==> src/rtl/dummy32_pkg.sv <==
// Shared dummy32 core types: architectural widths and the writeback entry.
// No logic, no latency.
// No flow control; types only.
package dummy32_pkg;

    localparam int XLEN   = 32;
    localparam int REG_AW = 5;
    localparam int NREG   = 2 ** REG_AW;

    typedef struct packed {
        logic [REG_AW-1:0] rd;
        logic [XLEN-1:0]   data;
    } wb_entry_t;

endpackage

==> src/rtl/wb_fifo.sv <==
// Small FIFO of writeback entries for long-latency results.
// Head is visible the cycle after a push; pushes when full and pops when empty are dropped.
// The caller gates push with !full and pop with !empty.
module wb_fifo
    import dummy32_pkg::*;
#(
    parameter int DEPTH = 2
) (
    input  logic      clk,
    input  logic      rst,
    input  logic      push,
    input  wb_entry_t din,
    input  logic      pop,
    output wb_entry_t head,
    output logic      full,
    output logic      empty
);

    localparam int AW = (DEPTH > 1) ? $clog2(DEPTH) : 1;

    // The extra MSB on each pointer separates the full case from the empty case.
    logic [AW:0] wr_ptr;
    logic [AW:0] rd_ptr;
    wb_entry_t   mem [DEPTH];

    logic do_push;
    logic do_pop;

    assign empty   = (wr_ptr == rd_ptr);
    assign full    = (wr_ptr[AW] != rd_ptr[AW]) && (wr_ptr[AW-1:0] == rd_ptr[AW-1:0]);
    assign head    = mem[rd_ptr[AW-1:0]];
    assign do_push = push && !full;
    assign do_pop  = pop && !empty;

    always_ff @(posedge clk or posedge rst) begin
        if (rst) begin
            wr_ptr <= '0;
            rd_ptr <= '0;
        end else begin
            if (do_push) begin
                wr_ptr <= wr_ptr + (AW+1)'(1);
            end
            if (do_pop) begin
                rd_ptr <= rd_ptr + (AW+1)'(1);
            end
        end
    end

    always_ff @(posedge clk) begin
        if (do_push) begin
            mem[wr_ptr[AW-1:0]] <= din;
        end
    end

endmodule

==> src/rtl/writeback_arbiter.sv <==
// Merges pipe and long-latency results onto the register-file write port; keeps a busy scoreboard.
// Latency: pipe result one edge to writeEn; lu result at least two edges to the register file.
// Backpressure: luReady = !full; stallPipe after STARVE_LIMIT cycles of the FIFO head losing.
module writeback_arbiter
    import dummy32_pkg::*;
#(
    parameter int DEPTH        = 2,
    parameter int STARVE_LIMIT = 4
) (
    input  logic              clk,
    input  logic              rst,
    input  logic              pipeValid,
    input  logic [REG_AW-1:0] pipeRd,
    input  logic [XLEN-1:0]   pipeData,
    output logic              stallPipe,
    input  logic              luValid,
    output logic              luReady,
    input  logic [REG_AW-1:0] luRd,
    input  logic [XLEN-1:0]   luData,
    input  logic              issueValid,
    input  logic [REG_AW-1:0] issueRd,
    input  logic [REG_AW-1:0] qAddr1,
    input  logic [REG_AW-1:0] qAddr2,
    output logic              qBusy1,
    output logic              qBusy2,
    output logic              writeEn,
    output logic [REG_AW-1:0] writeAddr,
    output logic [XLEN-1:0]   writeData
);

    localparam logic [3:0] LIMIT = 4'(STARVE_LIMIT);

    wb_entry_t lu_entry;
    wb_entry_t head;
    wb_entry_t wb_q;
    logic      fifo_full;
    logic      fifo_empty;
    logic      push;
    logic      pop;
    logic      pipe_win;
    logic      from_lu;
    logic [3:0] starve_cnt;
    logic [NREG-1:0] busy;
    logic [NREG-1:0] busy_nxt;

    assign lu_entry = '{rd: luRd, data: luData};
    assign luReady  = !rst && !fifo_full;
    assign push     = luValid && luReady;

    assign stallPipe = (starve_cnt == LIMIT);
    assign pipe_win  = pipeValid && !stallPipe;
    assign pop       = !pipe_win && !fifo_empty;

    wb_fifo #(
        .DEPTH(DEPTH)
    ) u_fifo (
        .clk  (clk),
        .rst  (rst),
        .push (push),
        .din  (lu_entry),
        .pop  (pop),
        .head (head),
        .full (fifo_full),
        .empty(fifo_empty)
    );

    always_ff @(posedge clk or posedge rst) begin
        if (rst) begin
            starve_cnt <= '0;
        end else if (fifo_empty || pop) begin
            starve_cnt <= '0;
        end else if (pipe_win) begin
            starve_cnt <= starve_cnt + 4'd1;
        end
    end

    // rd 0 winners are consumed but never raise writeEn.
    always_ff @(posedge clk or posedge rst) begin
        if (rst) begin
            wb_q    <= '0;
            writeEn <= 1'b0;
            from_lu <= 1'b0;
        end else if (pipe_win) begin
            wb_q    <= '{rd: pipeRd, data: pipeData};
            writeEn <= (pipeRd != '0);
            from_lu <= 1'b0;
        end else if (pop) begin
            wb_q    <= head;
            writeEn <= (head.rd != '0);
            from_lu <= 1'b1;
        end else begin
            writeEn <= 1'b0;
            from_lu <= 1'b0;
        end
    end

    assign writeAddr = wb_q.rd;
    assign writeData = wb_q.data;

    // Set is applied after clear so a same-register collision leaves the bit set.
    always_comb begin
        busy_nxt = busy;
        if (writeEn && from_lu) begin
            busy_nxt[writeAddr] = 1'b0;
        end
        if (issueValid && (issueRd != '0)) begin
            busy_nxt[issueRd] = 1'b1;
        end
    end

    always_ff @(posedge clk or posedge rst) begin
        if (rst) begin
            busy <= '0;
        end else begin
            busy <= busy_nxt;
        end
    end

    assign qBusy1 = (qAddr1 != '0) && busy[qAddr1];
    assign qBusy2 = (qAddr2 != '0) && busy[qAddr2];

endmodule
==> config.mk <==
export PLATFORM = ihp-sg13g2
export DESIGN_NAME = writeback_arbiter
export DESIGN_NICKNAME = d
export VERILOG_FILES = /design/src/rtl/dummy32_pkg.sv /design/src/rtl/wb_fifo.sv /design/src/rtl/writeback_arbiter.sv
export SDC_FILE = /design/constraint.sdc
export NUM_CORES = 1
export LEC_CHECK = 0
export BUFFER_PORTS_ARGS = -buffer_cell sg13g2_buf_2
export CAP_MARGIN = 10
export CORE_ASPECT_RATIO = 1.4
export CORE_MARGIN = 25
export CORE_UTILIZATION = 50
export CTS_CLUSTER_DIAMETER = 60
export DETAILED_ROUTE_END_ITERATION = 16
export GPL_ROUTABILITY_DRIVEN = 0
export HOLD_SLACK_MARGIN = 0.08
export PLACE_DENSITY = 0.74
export SETUP_SLACK_MARGIN = 0.02
export SLEW_MARGIN = 20
export SYNTH_ARGS = -nofsm -noshare
export SYNTH_HDL_FRONTEND = slang
export SYNTH_HIERARCHICAL = 1
export SYNTH_SLANG_ARGS = --single-unit
==> constraint.sdc <==
create_clock -name clk -period 4.4 [get_ports clk]
set_input_delay 0.22 -clock clk [delete_from_list [all_inputs] [get_ports clk]]
set_output_delay 0.22 -clock clk [all_outputs]
set_load 0.01 [all_outputs]
==> impl_metrics.tcl, run 1 <==
set metrics [dict create \
    synthTopCellsByArea "dfrbpq_1, mux2_1, a21oi_1, o21ai_1, mux4_1" \
    wl_per_cell_um 29.9 \
    grt_start_max_net_pins 17 \
    drt_iter0_markers 448 \
    power_density_mw_per_mm2 351 \
    grt_pass1_vias 6304 \
    max_freq_mhz 470 \
    arrival_ns 2.38 \
    ant_nets 0 \
    start_kind "flip-flop" \
    syn2layout_area_growth_pct 32.1 \
    dieWidth_um 189 \
    p_leak_nw 708 \
    fin_setup_tns_ns 0 \
    critPathRequiredTime_ns 4.65 \
    fin_nets 1088 \
    syn_area_sq_mm 0.0136 \
    design.die.area_sq_mm 0.0464 \
    worst_pin_slew_ns 0.603 \
    slew_headroom_pct 76.0 \
    antenna_found_initial 0 \
    ir_drop_v 0.00281 \
    synthFlopType "dfrbpq_1" \
    routed_wl_um 29900 \
    cts.sinks 152 \
    rsz0062_at_grt "false" \
    cts_max_level 5 \
    hold_viol_final 0 \
    ys_seq_area_share_pct 54.7 \
    clk_pin_slew_ns 0.03 \
    num_vias 6021 \
    final_core_utilization_pct 67.2 \
    vias_per_cell 6.02 \
    clockRootBuffer "buf_8" \
    tapCellCount 0 \
    rows 51 \
    grt.overflow.total 0 \
    maxSlewViolCount 0 \
    crit_path_end_kind "flip-flop" \
    ys_types 34 \
    max-cap-violations 0 \
    total_power_mw 6.32 \
    synth_most_common_cell "dfrbpq_1" \
    status "complete, but fails checks" \
    diodes 0 \
    violations "fanout limit" \
    netlist_top_cells_count "dfrbpq_1, mux2_1, a21oi_1" \
    fin_crit_sh_pct 48.4 \
    postCtsSetupBuffers 0 \
    yosys.area.top_type "dfrbpq_1" \
    skew_ns 0.00455 \
    die_h_um 245 \
    grt_pass1_wl_um 45400 \
    ys_ff_latch 152 \
    post-route-drc-count 0 \
    grt_use_total_pct 8.56 \
    synth_warnings 4 \
    path_class "flip-flop to flip-flop" \
    netlist.area_leader.share_pct 54.7 \
    worstSkewPairLatency_ns 0.37 \
    core_area_sq_mm 0.0267 \
    cts_buffers 49 \
    cts_tree "built" \
    setup_viol 0 \
    syn_area_per_cell_sq_um 20.8 \
    hold_path.class "primary input to flip-flop" \
    worstPathMaxFanout 8 \
    initial_core_util_pct 50.9 \
    fin_crit_ns 2.13 \
    synth_cells 653 \
    pin_count 136 \
    drv_fanout 1 \
    clockBufferDepth 3 \
    postPlaceCellArea_sq_mm 0.0152 \
    portBuffers 135 \
    firstDrtPassIters 4 \
    drive_gt1_share_pct 19.0 \
    dp_hpwl_um 22200 \
    fin_area_sq_mm 0.0180 \
]
## what timing repair did
action	4_1_cts	5_1_grt
gates resized for setup	0	0
hold buffers	76	1
endpoints found under the hold margin	115	1
## flip-flops by register name, summed over array words and instances (netlist names)
| register | count |
|---|---|
| busy | 31 |
| writeEn | 1 |
| starve_cnt | 4 |
| writeData | 32 |
| u_fifo/wr_ptr | 2 |
| u_fifo/mem | 74 |
| u_fifo/rd_ptr | 2 |
| writeAddr | 5 |
| from_lu | 1 |
## cells in the final DEF (no fill, tap or decap), drive strengths merged, types with 7 or more instances in the layout
master | Yosys | routed
a21oi | 77 | 77
buf | 49 | 238
dfrbpq | 152 | 152
dlygate4sd3 | 0 | 77
inv | 9 | 17
mux2 | 123 | 123
mux4 | 13 | 13
nand2 | 13 | 13
nand2b | 9 | 9
nand4 | 7 | 7
nor2 | 47 | 47
nor2b | 47 | 47
o21ai | 68 | 68
tiehi | 1 | 74
## stage by stage
stage	cells	setup slack, ns	hold WS, ns
final	1000	2.27	0.104
after global routing	1000	2.11	0.0820
after CTS	999	2.27	0.0810
after detailed placement	866	2.30	0.299
after global placement	866	2.44	0.293
after floorplan	726	2.68	0.278
## critical path, cell delays in order, from the launching register on
cell	delay, ns
dfrbpq_1	0.25
xnor2_1	0.18
nor2_1	0.07
nor2_1	0.08
and2_1	0.14
nand2_1	0.11
a21oi_2	0.20
buf_1	0.25
buf_1	0.23
buf_1	0.26
mux2_1	0.22
## cell families after synthesis
logic type,count (synthesis),share of synthesized area (%)
AND/OR/NAND/NOR,151,9.76
AO/OA/AOI/OAI,149,10.1
other,1,0.0533
buffers and inverters,58,4.61
flip-flops,152,54.7
XOR/XNOR,6,0.640
multiplexers,136,20.1
## metal layers
layer   vias to the layer above  global-route usage (%)  wire length, um
Metal4                        0                   0.189             1000
Metal5                        -                       0                0
Metal3                      171                    11.8            11600
Metal2                     2788                    23.6            17200
Metal1                     3062                       -                -
## final timing paths
| check | end | depth (start not counted) | slack (ns) | from |
|---|---|---|---|---|
| min reg2reg | busy[15]$_DFF_PP0_ | 2 | 0.31 | busy[15]$_DFF_PP0_ |
| max in group asynchronous | busy[2]$_DFF_PP0_ | 7 | 3.05 | rst |
| min in group asynchronous | u_fifo/rd_ptr[1]$_DFFE_PP0P_ | 2 | 0.16 | rst |
| max | u_fifo/mem[1][24]$_DFFE_PP_ | 10 | 2.27 | u_fifo/rd_ptr[1]$_DFFE_PP0P_ |
| min | busy[30]$_DFF_PP0_ | 3 | 0.10 | issueRd[1] |
| max reg2reg | u_fifo/mem[1][24]$_DFFE_PP_ | 10 | 2.27 | u_fifo/rd_ptr[1]$_DFFE_PP0P_ |
## where the power goes
part	switching (mW)	internal (mW)
Combinational	0.799	0.929
Clock	0.476	1.08
Sequential	0.285	2.74
## layout make-up
class                      instances  area, sq um
sequential                       152         7450
multi-input combinational        442         5520
clock buffer                      49         1500
inverter                           9         49.0
tie                               74          537
fill                            1180         8770
clock inverter                     8         43.5
timing repair buffer             266         2870
(Power assumes the default switching activity.)
==> run 2: changes to the inputs <==
--- a/config.mk
+++ b/config.mk
@@ -5,6 +5,7 @@
 export SDC_FILE = /design/constraint.sdc
 export NUM_CORES = 1
 export LEC_CHECK = 0
+export ABC_AREA = 1
 export BUFFER_PORTS_ARGS = -buffer_cell sg13g2_buf_2
 export CAP_MARGIN = 10
 export CORE_ASPECT_RATIO = 1.4
@@ -14,7 +15,7 @@
 export DETAILED_ROUTE_END_ITERATION = 16
 export GPL_ROUTABILITY_DRIVEN = 0
 export HOLD_SLACK_MARGIN = 0.08
-export PLACE_DENSITY = 0.74
+export PLACE_DENSITY = 0.76
 export SETUP_SLACK_MARGIN = 0.02
 export SLEW_MARGIN = 20
 export SYNTH_ARGS = -nofsm -noshare
==> constraint.sdc (replaced) <==
create_clock -name clk -period 1.9 [get_ports clk]
set_input_delay 0.095 -clock clk [delete_from_list [all_inputs] [get_ports clk]]
set_output_delay 0.095 -clock clk [all_outputs]
set_load 0.01 [all_outputs]
==> impl_metrics.tcl, run 2 <==
set metrics [dict create \
    status "complete, but fails checks" \
    violations "fanout limit" \
    slew_headroom_pct 77.6 \
    portBuffers 135 \
    fin_crit_sh_pct 89.8 \
    synth_xor_area_share_pct 0.711 \
    ant_nets 0 \
    netlist_top_cells_count "nand2_1, dfrbpq_1, nand4_1" \
    final.setup.worst_slack_ns 0.194 \
    synth_comb_area_leader "simple AND/OR/NAND/NOR gates" \
    fin_setup_tns_ns 0 \
    ys_types 27 \
    antenna_found_initial 0 \
    maxSlewViolCount 0 \
    synthTopCellsByArea "dfrbpq_1, nand2_1, nand4_1, nand3_1, mux2_1" \
    grt_start_max_net_pins 17 \
    clk_pin_slew_ns 0.03 \
    cts.sinks 152 \
    dp_hpwl_um 25300 \
    postPlaceCellArea_sq_mm 0.0160 \
    grt.overflow.total 0 \
    worstPathMaxFanout 7 \
    worstHoldStart "issueValid" \
    max-cap-violations 0 \
    clockBufferDepth 3 \
    design.die.area_sq_mm 0.0482 \
    max_freq_mhz 586 \
    cts_buffers 49 \
    cts_max_level 5 \
    largest_reg_flops 74 \
    place_ws_ns 0.291 \
    synth_compound_area_share_pct 5.67 \
    synth-simple-area-share_pct 30.4 \
    netlist.area_leader.share_pct 52.1 \
    muxShareOfSynthArea_pct 4.70 \
    p_leak_nw 704 \
    arrival_ns 1.95 \
    vias_per_cell 5.99 \
    final_common_cell "nand2_1" \
    initial_core_util_pct 51.2 \
    die_h_um 250 \
    grt_pass1_vias 7497 \
    drive_gt1_share_pct 15.1 \
    synth_warnings 4 \
    tapCellCount 0 \
    pin_count 136 \
    hold_path.class "primary input to flip-flop" \
    grt_use_total_pct 9.46 \
    crit_path_end_kind "flip-flop" \
    skew_ns 0.00587 \
    drt_iter0_markers 654 \
    hold_viol_final 0 \
    syn_area_sq_mm 0.0143 \
    cts_resized 0 \
    ir_drop_v 0.0127 \
    synth_most_common_cell "nand2_1" \
    grt_pass1_wl_um 51900 \
    reg2reg_slack_ns 0.19 \
    syn_area_per_cell_sq_um 15.5 \
    setup_viol 0 \
    start_kind "flip-flop" \
    fin_crit_ns 1.71 \
    postCtsSetupBuffers 0 \
    rsz0062_at_grt "false" \
    diodes 0 \
    synth_cells 921 \
    ys_ff_latch 152 \
    synthFlopType "dfrbpq_1" \
    worstSetupStartpoint "u_fifo/rd_ptr[0]$_DFFE_PP0P_" \
    clockRootBuffer "buf_8" \
    final_core_utilization_pct 68.1 \
    routed_wl_um 34200 \
    power_density_mw_per_mm2 749 \
    num_vias 7762 \
    drv_fanout 1 \
    cts_tree "built" \
    dieWidth_um 193 \
    rows 52 \
    critPathRequiredTime_ns 2.15 \
    worst_pin_slew_ns 0.562 \
    worstSkewPairLatency_ns 0.36 \
    yosys.area.top_type "dfrbpq_1" \
    core_area_sq_mm 0.0279 \
    firstDrtPassIters 5 \
    hold_slack_ns 0.118 \
    path_class "flip-flop to flip-flop" \
    wl_per_cell_um 26.4 \
    post-route-drc-count 0 \
    timing.rr.start "u_fifo/rd_ptr[0]$_DFFE_PP0P_" \
    ys_seq_area_share_pct 52.1 \
    final_cell_mix "nand2_1, dfrbpq_1, buf_2, dlygate4sd3_1, buf_1" \
    fin_nets 1383 \
    syn2layout_area_growth_pct 33.0 \
    fin_area_sq_mm 0.0190 \
]
## run 2: changes by cell type after synthesis, sizes merged, moves of 13 or more
cell	change
nor2b	-42
mux2	-86
nand4	+74
nor2	-28
inv	+31
a21oi	-65
mux4	-13
buf	+18
nand2	+316
nand3	+71
## run 2: routing by layer
layer / share of wire, % / routed length (um) / global-route usage, %
Metal2: 55 / 18800 / 26.5
Metal3: 38 / 13000 / 12.3
Metal4: 7.0 / 2390 / 0.657
Metal5: 0.070 / 24 / 0
## run 2: cells by family (layout without fill, tap and decap cells)
group / after synthesis / after routing
buffers and inverters: 107 / 408
other: 1 / 74
flip-flops: 152 / 152
XOR/XNOR: 7 / 7
multiplexers: 37 / 37
AND/OR/NAND/NOR: 529 / 529
AO/OA/AOI/OAI: 88 / 88
## run 2: path summary, 6_finish.rpt
kind	to	cells past startpoint
max in group asynchronous	writeData[29]$_DFFE_PP0P_	5
min in group asynchronous	u_fifo/wr_ptr[1]$_DFFE_PP0P_	3
min reg2reg	u_fifo/mem[0][17]$_DFFE_PP_	2
max reg2reg	writeData[30]$_DFFE_PP0P_	9
max	writeData[30]$_DFFE_PP0P_	9
min	busy[24]$_DFF_PP0_	3
## run 2: critical path, cell delays in order, from the launching register on
cell	delay (ns)
dfrbpq_1	0.24
xnor2_1	0.14
nand2_1	0.08
inv_1	0.07
nor2_2	0.15
buf_1	0.18
buf_1	0.20
a22oi_1	0.09
dlygate4sd3_1	0.40
nand2_1	0.04
## run 2: area by class of cell
type,instances,area [sq um]
clock buffers,49,1500
clock inverters,8,43.5
fillers,1331,8920
inverters,40,221
multi-input cells,661,5930
flip-flops and latches,152,7450
tie cells,74,537
repair buffers,311,3330
## run 2: timing repair
item,CTS,global route
endpoints found under the hold margin,147,0
endpoints found under the setup margin,0,0
hold buffers,89,0
## run 2: where the power goes
group | total [mW] | switching, mW | internal [mW]
registers | 6.89 | 0.610 | 6.28
clock network | 3.60 | 1.09 | 2.51
logic | 3.75 | 2.17 | 1.58
total | 14.2 | 3.87 | 10.4
## run 2: per-stage QoR
stage	total power [mW]	instances
global placement	10.3	1149
global route	14.9	1295
finish	14.2	1295
CTS	14.2	1295
floorplan	9.27	994
detailed placement	10.4	1149
